File: src/rtl/mbist_march_ctrl.sv
// March C- MBIST engine driving a single-port synchronous memory and checking its registered read data.
// Optional MBIST_FAIL_STOP_EN: stop the test and report done on the first mismatch.
module mbist_march_ctrl #(
  parameter int unsigned DATA_WIDTH = 8,
  parameter int unsigned ADDR_WIDTH = 4,
  parameter int unsigned CAPACITY   = 15
) (
  input  logic                  clk,
  input  logic                  rst_n,
  input  logic                  start,
  output logic                  busy,
  output logic                  done,
  output logic                  fail,
  output logic [ADDR_WIDTH-1:0] fail_addr,
  output logic [DATA_WIDTH-1:0] fail_syndrome,
  output logic                  write_read,
  output logic [ADDR_WIDTH-1:0] address,
  output logic [DATA_WIDTH-1:0] wdata,
  input  logic [DATA_WIDTH-1:0] rdata
);

  localparam logic [ADDR_WIDTH-1:0] LAST_ADDR = ADDR_WIDTH'(CAPACITY);
  localparam logic [ADDR_WIDTH-1:0] ADDR_ONE  = ADDR_WIDTH'(1);
  localparam logic [DATA_WIDTH-1:0] BG0       = '0;
  localparam logic [DATA_WIDTH-1:0] BG1       = '1;

  typedef enum logic [3:0] {
    S_IDLE  = 4'd0,
    S_M0    = 4'd1,
    S_M1    = 4'd2,
    S_M2    = 4'd3,
    S_M3    = 4'd4,
    S_M4    = 4'd5,
    S_M5    = 4'd6,
    S_FLUSH = 4'd7,
    S_DONE  = 4'd8
  } state_e;

  state_e                state_q, state_d;
  logic [ADDR_WIDTH-1:0] addr_q, addr_d;
  logic                  phase_q, phase_d;
  logic                  busy_q, busy_d;
  logic                  done_q, done_d;
  logic                  fail_q, fail_d;
  logic [ADDR_WIDTH-1:0] fail_addr_q, fail_addr_d;
  logic [DATA_WIDTH-1:0] fail_syn_q, fail_syn_d;
  logic                  wr_q, wr_d;
  logic [ADDR_WIDTH-1:0] address_q, address_d;
  logic [DATA_WIDTH-1:0] wdata_q, wdata_d;

  // Two-stage compare pipeline: stage 0 = read issued, stage 1 = rdata valid next cycle.
  logic                  cmp0_v_q, cmp0_v_d;
  logic [DATA_WIDTH-1:0] cmp0_exp_q, cmp0_exp_d;
  logic [ADDR_WIDTH-1:0] cmp0_addr_q, cmp0_addr_d;
  logic                  cmp1_v_q, cmp1_v_d;
  logic [DATA_WIDTH-1:0] cmp1_exp_q, cmp1_exp_d;
  logic [ADDR_WIDTH-1:0] cmp1_addr_q, cmp1_addr_d;

  logic mismatch_c;
  logic last_c;
  logic op_active_c;

  function automatic logic elem_down(input state_e s);
    return (s == S_M3) || (s == S_M4);
  endfunction

  function automatic logic elem_pair(input state_e s);
    return (s == S_M1) || (s == S_M2) || (s == S_M3) || (s == S_M4);
  endfunction

  function automatic logic elem_op(input state_e s);
    return (s == S_M0) || (s == S_M5) || elem_pair(s);
  endfunction

  function automatic logic [DATA_WIDTH-1:0] read_bg(input state_e s);
    return ((s == S_M2) || (s == S_M4)) ? BG1 : BG0;
  endfunction

  function automatic logic [DATA_WIDTH-1:0] write_bg(input state_e s);
    return ((s == S_M1) || (s == S_M3)) ? BG1 : BG0;
  endfunction

  function automatic state_e next_elem(input state_e s);
    case (s)
      S_M0:    return S_M1;
      S_M1:    return S_M2;
      S_M2:    return S_M3;
      S_M3:    return S_M4;
      S_M4:    return S_M5;
      default: return S_FLUSH;
    endcase
  endfunction

  // Sequencing, compare and next-output computation.
  always_comb begin
    state_d     = state_q;
    addr_d      = addr_q;
    phase_d     = phase_q;
    busy_d      = busy_q;
    done_d      = done_q;
    fail_d      = fail_q;
    fail_addr_d = fail_addr_q;
    fail_syn_d  = fail_syn_q;
    cmp1_v_d    = cmp0_v_q;
    cmp1_exp_d  = cmp0_exp_q;
    cmp1_addr_d = cmp0_addr_q;

    mismatch_c = cmp1_v_q && (rdata != cmp1_exp_q);
    last_c     = elem_down(state_q) ? (addr_q == '0) : (addr_q == LAST_ADDR);

    if (mismatch_c) begin
      fail_d = 1'b1;
      if (!fail_q) begin
        fail_addr_d = cmp1_addr_q;
        fail_syn_d  = rdata ^ cmp1_exp_q;
      end
    end

    case (state_q)
      S_IDLE, S_DONE: begin
        if (start) begin
          state_d     = S_M0;
          addr_d      = '0;
          phase_d     = 1'b0;
          busy_d      = 1'b1;
          done_d      = 1'b0;
          fail_d      = 1'b0;
          fail_addr_d = '0;
          fail_syn_d  = '0;
        end
      end
      S_M0, S_M5: begin
        if (last_c) begin
          state_d = next_elem(state_q);
          addr_d  = '0;
        end else begin
          addr_d = addr_q + ADDR_ONE;
        end
      end
      S_M1, S_M2, S_M3, S_M4: begin
        if (!phase_q) begin
          phase_d = 1'b1;
        end else begin
          phase_d = 1'b0;
          if (last_c) begin
            state_d = next_elem(state_q);
            addr_d  = elem_down(next_elem(state_q)) ? LAST_ADDR : '0;
          end else if (elem_down(state_q)) begin
            addr_d = addr_q - ADDR_ONE;
          end else begin
            addr_d = addr_q + ADDR_ONE;
          end
        end
      end
      S_FLUSH: begin
        // The last read's compare lands on this edge once stage 0 has drained.
        if (!cmp0_v_q) begin
          state_d = S_DONE;
          busy_d  = 1'b0;
          done_d  = 1'b1;
        end
      end
      default: begin
        state_d = S_IDLE;
        busy_d  = 1'b0;
      end
    endcase

`ifdef MBIST_FAIL_STOP_EN
    if (mismatch_c && !fail_q) begin
      state_d  = S_DONE;
      addr_d   = '0;
      phase_d  = 1'b0;
      busy_d   = 1'b0;
      done_d   = 1'b1;
      cmp1_v_d = 1'b0;
    end
`endif

    op_active_c = elem_op(state_d);
    wr_d        = op_active_c && ((state_d == S_M0) || (elem_pair(state_d) && phase_d));
    address_d   = op_active_c ? addr_d : '0;
    wdata_d     = wr_d ? write_bg(state_d) : '0;
    cmp0_v_d    = op_active_c && !wr_d;
    cmp0_exp_d  = read_bg(state_d);
    cmp0_addr_d = addr_d;
  end

  always_ff @(posedge clk or negedge rst_n) begin
    if (!rst_n) begin
      state_q     <= S_IDLE;
      addr_q      <= '0;
      phase_q     <= 1'b0;
      busy_q      <= 1'b0;
      done_q      <= 1'b0;
      fail_q      <= 1'b0;
      fail_addr_q <= '0;
      fail_syn_q  <= '0;
      wr_q        <= 1'b0;
      address_q   <= '0;
      wdata_q     <= '0;
      cmp0_v_q    <= 1'b0;
      cmp0_exp_q  <= '0;
      cmp0_addr_q <= '0;
      cmp1_v_q    <= 1'b0;
      cmp1_exp_q  <= '0;
      cmp1_addr_q <= '0;
    end else begin
      state_q     <= state_d;
      addr_q      <= addr_d;
      phase_q     <= phase_d;
      busy_q      <= busy_d;
      done_q      <= done_d;
      fail_q      <= fail_d;
      fail_addr_q <= fail_addr_d;
      fail_syn_q  <= fail_syn_d;
      wr_q        <= wr_d;
      address_q   <= address_d;
      wdata_q     <= wdata_d;
      cmp0_v_q    <= cmp0_v_d;
      cmp0_exp_q  <= cmp0_exp_d;
      cmp0_addr_q <= cmp0_addr_d;
      cmp1_v_q    <= cmp1_v_d;
      cmp1_exp_q  <= cmp1_exp_d;
      cmp1_addr_q <= cmp1_addr_d;
    end
  end

  assign busy          = busy_q;
  assign done          = done_q;
  assign fail          = fail_q;
  assign fail_addr     = fail_addr_q;
  assign fail_syndrome = fail_syn_q;
  assign write_read    = wr_q;
  assign address       = address_q;
  assign wdata         = wdata_q;

endmodule

File: config.mk
export PLATFORM = asap7
export DESIGN_NAME = mbist_march_ctrl
export DESIGN_NICKNAME = d
export VERILOG_FILES = /design/src/rtl/mbist_march_ctrl.sv
export SDC_FILE = /design/constraint.sdc
export NUM_CORES = 1
export LEC_CHECK = 0
export BUFFER_PORTS_ARGS = -buffer_cell BUFx2_ASAP7_75t_R
export CELL_PAD_IN_SITES_DETAIL_PLACEMENT = 0
export CELL_PAD_IN_SITES_GLOBAL_PLACEMENT = 1
export CORE_ASPECT_RATIO = 1.25
export CORE_MARGIN = 1
export CORE_UTILIZATION = 45
export CORNER = BC
export CTS_BUF_LIST = BUFx8_ASAP7_75t_R
export DETAILED_ROUTE_END_ITERATION = 10
export PLACE_DENSITY_LB_ADDON = 0.1
export SYNTH_ARGS = -nofsm -noshare
export SYNTH_HDL_FRONTEND = slang
export SYNTH_SLANG_ARGS = --single-unit
File: constraint.sdc
# times in ps, capacitances in fF
create_clock -name clk -period 270 [get_ports clk]
set_input_delay 54 -clock clk [delete_from_list [all_inputs] [get_ports clk]]
set_output_delay 54 -clock clk [all_outputs]
set_load 0.5 [all_outputs]
==> results of run 1 <==
==> final cells by class <==
cell class              count  share of cell area [%]
multi-input cells         142                    37.8
flip-flops and latches     38                    36.1
repair buffers             46                    8.70
inverters                  46                    5.12
well taps                  70                    5.12
tie cells                  38                    4.17
clock buffers               6                    2.63
clock inverters             2                   0.366
==> per-stage QoR <==
stage | util (%) | setup WS (ps) | cells
global placement | 53.4 | 37.7 | 380
global route | 55.0 | 26.8 | 388
detailed placement | 53.4 | 36.1 | 380
finish | 55.0 | 31.0 | 388
CTS | 55.0 | 34.5 | 388
floorplan | - | 56.2 | 287
==> synth_stat cells (4+ instances only) <==
cell,number,area [µm²]
DFFASRHQNx1,38,14.4
OR3x1,8,0.700
AOI21x1,6,0.700
BUFx2,16,1.17
OA211x2,14,1.63
XOR2x2,4,0.642
AND3x1,5,0.437
NOR2x1,9,0.787
AO21x1,26,2.27
XNOR2x2,7,1.12
OA21x2,11,1.12
INVx1,45,1.97
AND2x2,6,0.525
NAND2x1,19,1.66
AO32x1,4,0.467
==> cells in the final DEF, fill, tap and decap left out, types with 2 or more instances in the layout <==
cell,netlist,routed
INVx1,45,45
DFFASRHQNx1,38,38
TIEHIx1,1,38
BUFx2,16,38
AO21x1,26,26
NAND2x1,19,19
OA211x2,14,14
OA21x2,11,11
NOR2x1,9,9
OR3x1,8,8
BUFx3,3,8
XNOR2x2,7,7
AOI21x1,6,6
AND2x2,6,6
BUFx8,0,6
AND3x1,5,5
XOR2x2,4,4
AO32x1,4,4
OR4x1,3,3
AND4x1,3,3
INVx3,1,3
AND5x1,2,2
OR5x1,2,2
AO221x1,2,2
==> critical path: stages, from the launching register on <==
cell         delay (ps)
DFFASRHQNx1          67
INVx1                33
AO31x2               27
AOI21x1              12
AO32x1               38
INVx3                13
AND2x4               15
OA211x2              18
==> sequential cells by signal (all words and copies together), names as in the netlist <==
name           count
cmp0_exp_q         1
cmp0_addr_q        4
cmp1_v_q           1
cmp1_exp_q         1
cmp1_addr_q        4
fail_syndrome      8
fail_addr          4
busy               1
cmp0_v_q           1
fail               1
phase_q            1
wdata              1
address            4
done               1
state_q            4
write_read         1
==> power by group through the flow <==
stage | clock (mW) | sequential [mW] | combinational [mW]
after floorplan | 0 | 0.139 | 0.00986
after global placement | 0 | 0.139 | 0.0195
after detailed placement | 0 | 0.139 | 0.0195
after CTS | 0.184 | 0.136 | 0.0196
after global routing | 0.190 | 0.136 | 0.0211
final | 0.182 | 0.136 | 0.0196
==> how the worst max path moves through the flow <==
| stage | cells after the start | slack (ps) | startpoint | to |
|---|---|---|---|---|
| after global routing | 7 | 27 | cmp0_addr_q[1] | cmp0_v_q |
| final | 7 | 31 | state_q[2] | wdata[6] |
| after floorplan | 8 | 56 | state_q[2] | cmp0_addr_q[2] |
| after global placement | 7 | 38 | cmp0_addr_q[1] | write_read |
| after detailed placement | 7 | 36 | state_q[2] | wdata[6] |
| after CTS | 7 | 34 | cmp0_addr_q[1] | write_read |
==> cell families after synthesis <==
family                 Yosys count  share of synthesized area (%)
other                            1                          0.130
AO/OA/AOI/OAI                   68                           21.7
buffers and inverters           69                           12.0
flip-flops                      38                           43.0
AND/OR/NAND/NOR                 63                           17.9
XOR/XNOR                        11                           5.26
==> layer usage <==
| layer | vias up | global-route usage (%) | part of all wire [%] |
|---|---|---|---|
| M1 | 916 | - | - |
| M5 | 0 | 2.93 | 4.9 |
| M2 | 1285 | 13.1 | 36 |
| M6 | 0 | 0 | 0 |
| M4 | 29 | 1.55 | 4.9 |
| M3 | 110 | 14.8 | 54 |
| M7 | - | 0 | 0 |
==> impl_metrics.csv, run 1 <==
group,metric,value,unit
drt,wl_m2,211,µm
yosys,ys_ff_latch,38,
clock_tree,cts_tree,"done",
drt,drt_iter0_drc,44,
placed_design,port_buffers,38,
yosys,synthCells,250,
yosys,yosysUniqueCellTypes,36,
layout,multiInputGateArea,15.1,µm²
power_and_ir_drop,clock_power_share,53.9,%
timing,setup_violations,0,
die,start_util,46.3,%
layout,regArea,14.4,µm²
worst_setup_path,r2r_end,"wdata[6]",
global_routing,grt_use_total,6.68,%
clock_tree,clock_sinks,38,
clock_tree,cts_root_buf,"BUFx8",
min_path,whs_path_depth,1,
power_and_ir_drop,peakVddDrop,3.44,mV
yosys,syn_area,33.5,µm²
yosys,ys.flop_type,"DFFASRHQNx1",
placed_design,place.detailed.hpwl,465,µm
power_and_ir_drop,powerDensity,8460,mW/mm²
clock_tree,htree_levels,2,
timing,hold_viol,0,
drt,drc_errors,0,
placed_design,placed_area,38.7,µm²
min_path,min_path_type,"register to register",
timing,fmax,4.18,GHz
drt,m3_wirelength,322,µm
global_routing,grt_pass1_vias,2238,
clock_tree,clk_latency,37,ps
global_routing,grt_overflow,0,
die,core-area,72.5,µm²
timing,min_period,239,ps
min_path,worstHoldStart,"cmp0_exp_q[6]",
timing,fin_crit_sh,88.5,%
power_and_ir_drop,seqPwrFrac,40.3,%
timing,maxSlewHeadroom,59.5,%
run_status,status,"finished, final reports clean",
drt,ant_nets,0,
timing,tightest_slew,129,ps
worst_setup_path,r2r_start,"state_q[2]",
worst_setup_path,ff2ff_path_depth,7,
layout,num-nets-final,328,
clock_tree,cts_setup_buffers,0,
power_and_ir_drop,p_leak,24.2,nW
timing,finalSetupTns,0,ps
layout,syn_to_final_growth,18.9,%
worst_setup_path,cp-end-kind,"register",
worst_setup_path,cp_max_fo,11,
yosys,synth_async_sr_flop_share,100,%
drt,drt_wl_total,593,µm
die,die-area,113,µm²
min_path,worst_hold_path.endpoint,"cmp1_exp_q[6]",
layout,layout-drive-gt1-share,32.7,%
clock_tree,cts_hold_buf,0,
die,rows,35,
worst_setup_path,crit_required,294,ps
power_and_ir_drop,power_switching,90.7,µW
placed_design,gp_congestion,0.516,
timing,finClkSkew,1.99,ps
timing,hold_slack,32.6,ps
timing,slew_violations,0,
yosys,syn_avg_cell_area,0.134,µm²
layout,fillers,441,
drt,dr.pass1.iters,2,
worst_setup_path,start_kind,"register",
power_and_ir_drop,switching_share,26.9,%
clock_tree,cts_resized,0,
clock_tree,cts_buffers,5,
power_and_ir_drop,p_int,247,µW
drt,via_per_inst,6.03,
yosys,ys_warn_count,1,
drt,vias,2340,
job,drv_cap,0,
worst_setup_path,arrival,263,ps
yosys,synth-seq-area-share,43.0,%
power_and_ir_drop,total_power,337,µW
timing,rsz0062_at_grt,"false",
drt,wl_per_cell,1.53,µm
worst_setup_path,critical_path_class,"register to register",
layout,antenna_cells,0,
die,die_w,9.72,µm
worst_setup_path,r2r_slack,31,ps
global_routing,grt_max_degree,39,
layout,design_area,39.9,µm²
clock_tree,clkTransAtPathRegs,12,ps
die,ios,39,
power_and_ir_drop,combPwrFrac,5.8,%
drt,dr_wl_m4,29,µm
clock_tree,clockBufferDepth,2,
die,die_y,11.7,µm
global_routing,grt_pass1_wl,992,µm
(Power assumes the default switching activity.)
==> run 2: changes to the inputs <==
Settings changed: GPL_TIMING_DRIVEN set to 0.
==> impl_metrics.csv, run 2 (synthesis results as in run 1) <==
group,metric,value,unit
drt,dr_wl_m4,34,µm
timing,slew_violations,0,
worst_setup_path,start_kind,"register",
min_path,worstHoldStart,"cmp0_exp_q[6]",
die,die_y,11.7,µm
die,start_util,46.3,%
worst_setup_path,cp-end-kind,"register",
clock_tree,cts_root_buf,"BUFx8",
drt,drc_errors,0,
drt,drt_iter0_drc,65,
die,die_w,9.72,µm
global_routing,grt_overflow,0,
timing,rsz0062_at_grt,"false",
clock_tree,cts_buffers,5,
layout,syn_to_final_growth,22.6,%
die,ios,39,
drt,dr.pass1.iters,4,
run_status,status,"finished, final reports clean",
layout,largest_reg_flops,8,
drt,ant_nets,0,
power_and_ir_drop,peakVddDrop,3.22,mV
timing,maxSlewHeadroom,58.8,%
clock_tree,clk_latency,37,ps
worst_setup_path,r2r_slack,41,ps
worst_setup_path,ff2ff_path_depth,8,
timing,finClkSkew,2.31,ps
placed_design,dp_slack,43.6,ps
placed_design,port_buffers,38,
placed_design,place.detailed.hpwl,475,µm
worst_setup_path,slowest_stage,"DFFASRHQNx1",
worst_setup_path,critical_path_class,"register to register",
drt,drt_wl_total,601,µm
drt,m3_wirelength,325,µm
clock_tree,clkTransAtPathRegs,13,ps
min_path,min_path_type,"register to register",
min_path,worst_hold_path.endpoint,"cmp1_exp_q[6]",
layout,final_common_cell,"BUFx2",
clock_tree,cts_setup_buffers,0,
layout,final_cell_mix,"BUFx2, INVx1, DFFASRHQNx1, TIEHIx1, AO21x1",
worst_setup_path,critPathMaxStageDelay,43,ps
drt,wl_per_cell,1.49,µm
worst_setup_path,worst-path-buf-inv,1,
worst_setup_path,cp_max_fo,9,
layout,antenna_cells,0,
timing,fmax,4.37,GHz
placed_design,gp_congestion,0.528,
layout,layout.cells.non_filler,403,
clock_tree,cts_tree,"done",
clock_tree,cts_hold_buf,0,
timing,setup_violations,0,
timing,min_period,229,ps
timing,setup_slack,41.3,ps
die,core-area,72.5,µm²
global_routing,grt_use_total,6.66,%
layout,num-nets-final,343,
layout,design_area,41.1,µm²
worst_setup_path,r2r_end,"write_read",
job,drv_cap,0,
worst_setup_path,crit_chain,"BUFx6f > OR4x2 > AO31x2 > AOI21x1 > XNOR2x2 > OA21x2 > NAND2x1 > AO32x1",
power_and_ir_drop,powerDensity,8050,mW/mm²
layout,layout-drive-gt1-share,35.4,%
drt,wl_m2,217,µm
timing,hold_viol,0,
worst_setup_path,r2r_start,"cmp0_addr_q[3]",
timing,fin_crit_sh,84.7,%
placed_design,placed_area,40.0,µm²
timing,hold_slack,31.4,ps
die,rows,35,
drt,vias,2336,
layout,final_core_util,56.7,%
timing,finalSetupTns,0,ps
clock_tree,clock_sinks,38,
drt,via_per_inst,5.80,
power_and_ir_drop,p_leak,25.7,nW
global_routing,grt_max_degree,39,
worst_setup_path,critPathTopFamily,"compound AO/OA/AOI/OAI gates",
timing,tightest_slew,132,ps
worst_setup_path,arrival,252,ps
global_routing,grt_pass1_wl,984,µm
clock_tree,clockBufferDepth,2,
power_and_ir_drop,total_power,331,µW
placed_design,place_inst,395,
clock_tree,cts_resized,0,
global_routing,grt_pass1_vias,2196,
die,die-area,113,µm²
clock_tree,htree_levels,2,
min_path,whs_path_depth,1,
worst_setup_path,crit_required,293,ps
## run 2: final cells by class
class,count,area (µm²)
Fill cell,419,31.3
Multi-Input combinational cell,142,15.1
Sequential cell,38,14.4
Timing Repair Buffer,38,2.77
Inverter,46,2.04
Tap cell,70,2.04
Buffer,23,1.98
Tie cell,38,1.66
Clock buffer,6,1.05
Clock inverter,2,0.102
## run 2: power by group
group          internal (mW)  switching [mW]
combinational        0.00649          0.0130
clock                  0.102          0.0732
sequential             0.136               0
total                  0.245          0.0862
## run 2: worst max path at each step
stage | startpoint | end | slack [ps] | depth (start not counted)
after detailed placement | cmp0_addr_q[3] | write_read | 44 | 8
after floorplan | state_q[2] | cmp0_addr_q[2] | 56 | 8
after global placement | cmp0_addr_q[0] | write_read | 45 | 8
after CTS | cmp0_addr_q[3] | write_read | 41 | 8
after global routing | cmp0_addr_q[3] | write_read | 35 | 8
final | cmp0_addr_q[3] | write_read | 41 | 8
## run 2: worst register-to-register path, delay by kind of cell (launching register included)
family,cells,stage delay [ps]
buffers and inverters,1,19
flip-flops,1,43
AO/OA/AOI/OAI,4,78
AND/OR/NAND/NOR,2,46
XOR/XNOR,1,29
## run 2: layer usage
layer / track usage [%] / part of all wire [%] / vias to the layer above
M1: - / - / 946
M2: 13.5 / 36 / 1254
M3: 14.9 / 54 / 106
M4: 1.37 / 5.7 / 30
M5: 2.45 / 4.0 / 0
M6: 0 / 0 / 0
M7: 0 / 0 / -
==> run 3: changes to the inputs <==
Settings changed: CORE_UTILIZATION 45 to 42.
Clock period 270 ps to 210 ps, I/O delays scaled along.
==> impl_metrics.csv, run 3 (synthesis results as in run 1) <==
group,metric,value,unit
die,rows,36,
clock_tree,clk_latency,36,ps
placed_design,gp_congestion,0.509,
layout,design_area,43.0,µm²
die,core-area,77.2,µm²
layout,final_cell_mix,"BUFx2, INVx1, DFFASRHQNx1, TIEHIx1, AO21x1",
worst_setup_path,ff2ff_path_depth,8,
worst_setup_path,crit_chain,"BUFx6f > OR4x2 > AO31x2 > AOI21x1 > XNOR2x2 > OA21x2 > NAND2x1 > AO32x1",
die,start_util,43.5,%
timing,min_period,224,ps
worst_setup_path,slowest_stage,"DFFASRHQNx1",
timing,fmax,4.47,GHz
power_and_ir_drop,seqPwrFrac,40.3,%
power_and_ir_drop,power_switching,116,µW
die,die_y,12.0,µm
worst_setup_path,cp_max_fo,5,
run_status,failed_checks,"negative setup slack",
worst_setup_path,r2r_end,"write_read",
worst_setup_path,critical_path_class,"register to register",
worst_setup_path,r2r_start,"cmp0_addr_q[3]",
min_path,min_path_type,"input pin to asynchronous set/reset pin",
clock_tree,cts_buffers,5,
layout,final_common_cell,"BUFx2",
power_and_ir_drop,total_power,433,µW
worst_setup_path,critical_path.endpoint,"write_read",
global_routing,grt_pass1_vias,2271,
layout,syn_to_final_growth,28.3,%
timing,tightest_slew,130,ps
power_and_ir_drop,clock_power_share,53.9,%
worst_setup_path,r2r_slack,-14,ps
global_routing,grt_use_total,6.50,%
clock_tree,cts_hold_buf,0,
power_and_ir_drop,combPwrFrac,5.8,%
global_routing,grt_pass1_wl,1020,µm
layout,layout-drive-gt1-share,39.4,%
power_and_ir_drop,switching_share,26.8,%
drt,wl_m2,228,µm
timing,setup_slack,-13.7,ps
power_and_ir_drop,peakVddDrop,4.71,mV
timing,hold_slack,23.3,ps
clock_tree,clkTransAtPathRegs,12,ps
drt,dr_wl_m4,41,µm
worst_setup_path,worst-path-buf-inv,1,
worst_setup_path,cp-startpoint,"cmp0_addr_q[3]",
run_status,status,"finished, violations left",
layout,num-nets-final,360,
drt,m3_wirelength,333,µm
worst_setup_path,cp-end-kind,"register",
placed_design,placed_area,40.0,µm²
timing,slew_violations,0,
worst_setup_path,critical_path_cell_count,8,
placed_design,place_inst,397,
die,ios,39,
drt,drt_iter0_drc,82,
timing,hold_viol,0,
clock_tree,clockBufferDepth,2,
drt,via_per_inst,5.79,
die,die_w,9.99,µm
worst_setup_path,crit_required,233,ps
drt,vias,2442,
power_and_ir_drop,powerDensity,10100,mW/mm²
worst_setup_path,critPathMaxStageDelay,42,ps
drt,wl_per_cell,1.48,µm
drt,dr.pass1.iters,4,
power_and_ir_drop,p_leak,28.9,nW
layout,largest_reg_flops,8,
drt,ant_nets,0,
clock_tree,htree_levels,2,
timing,maxSlewHeadroom,59.4,%
drt,drt_wl_total,626,µm
timing,setup_violations,8,
worst_setup_path,arrival,246,ps
clock_tree,cts_tree,"done",
worst_setup_path,critPathTopFamily,"compound AO/OA/AOI/OAI gates",
timing,finalSetupTns,-48.8,ps
timing,rsz0062_at_grt,"true",
clock_tree,clock_sinks,38,
clock_tree,cts_root_buf,"BUFx8",
global_routing,grt_overflow,0,
timing,fin_crit_sh,107,%
global_routing,grt_max_degree,39,
layout,antenna_cells,0,
worst_setup_path,start_kind,"register",
power_and_ir_drop,p_int,317,µW
timing,finClkSkew,1.77,ps
job,drv_cap,0,
drt,drc_errors,0,
layout,layout.cells.non_filler,422,
placed_design,port_buffers,38,
placed_design,place.detailed.hpwl,478,µm
die,die-area,120,µm²
[run 3: cell count changes in the layout (fill, tap and decap cells not counted), sizes merged]
| cell | delta |
|---|---|
| BUF | +17 |
[run 3: per-stage QoR]
| stage | setup slack, ps | util [%] |
|---|---|---|
| floorplan | -3.37 | - |
| global route | -18.1 | 55.7 |
| CTS | -14.4 | 54.7 |
| detailed placement | -15.5 | 51.9 |
| global placement | -15.4 | 51.9 |
| finish | -13.7 | 55.7 |
[run 3: worst min path at each step]
stage / from / end / slack (ps) / depth (start not counted)
floorplan: rst_n / address[0] / 25 / 0
global placement: cmp0_exp_q[6] / cmp1_exp_q[6] / 31 / 1
detailed placement: cmp0_exp_q[6] / cmp1_exp_q[6] / 32 / 1
CTS: rst_n / address[2] / 29 / 1
global route: rst_n / fail_addr[1] / 25 / 1
finish: rst_n / address[2] / 23 / 1
[run 3: layout make-up]
cell class	count	area, µm²
clock buffers	6	1.05
repair buffers	57	4.43
well taps	72	2.10
clock inverters	2	0.146
plain buffers	21	2.08
inverters	46	2.06
flip-flops and latches	38	14.4
fillers	472	34.1
tie cells	38	1.66
multi-input cells	142	15.1
[run 3: repair_timing]
item | CTS | global route
endpoints found under the setup margin | 17 | 18
endpoints found under the hold margin | 0 | 0
resized for setup | 8 | 3
gates cloned | 0 | 0
pin swaps | 7 | 9
setup buffers | 10 | 9
[run 3: power groups by stage]
stage               logic (mW)  clock network [mW]  registers [mW]
floorplan               0.0127                   0           0.179
global placement        0.0249                   0           0.179
detailed placement      0.0248                   0           0.179
CTS                     0.0250               0.236           0.175
global route            0.0267               0.244           0.175
finish                  0.0250               0.234           0.175
[run 3: layer usage]
metal  up-vias  share of wire, %  GRT usage, %
M1         980                 -             -
M2        1326                36          13.6
M3         109                53          13.8
M4          27               6.5          1.67
M5           0               3.7          2.43
M6           0                 0             0
M7           -                 0             0
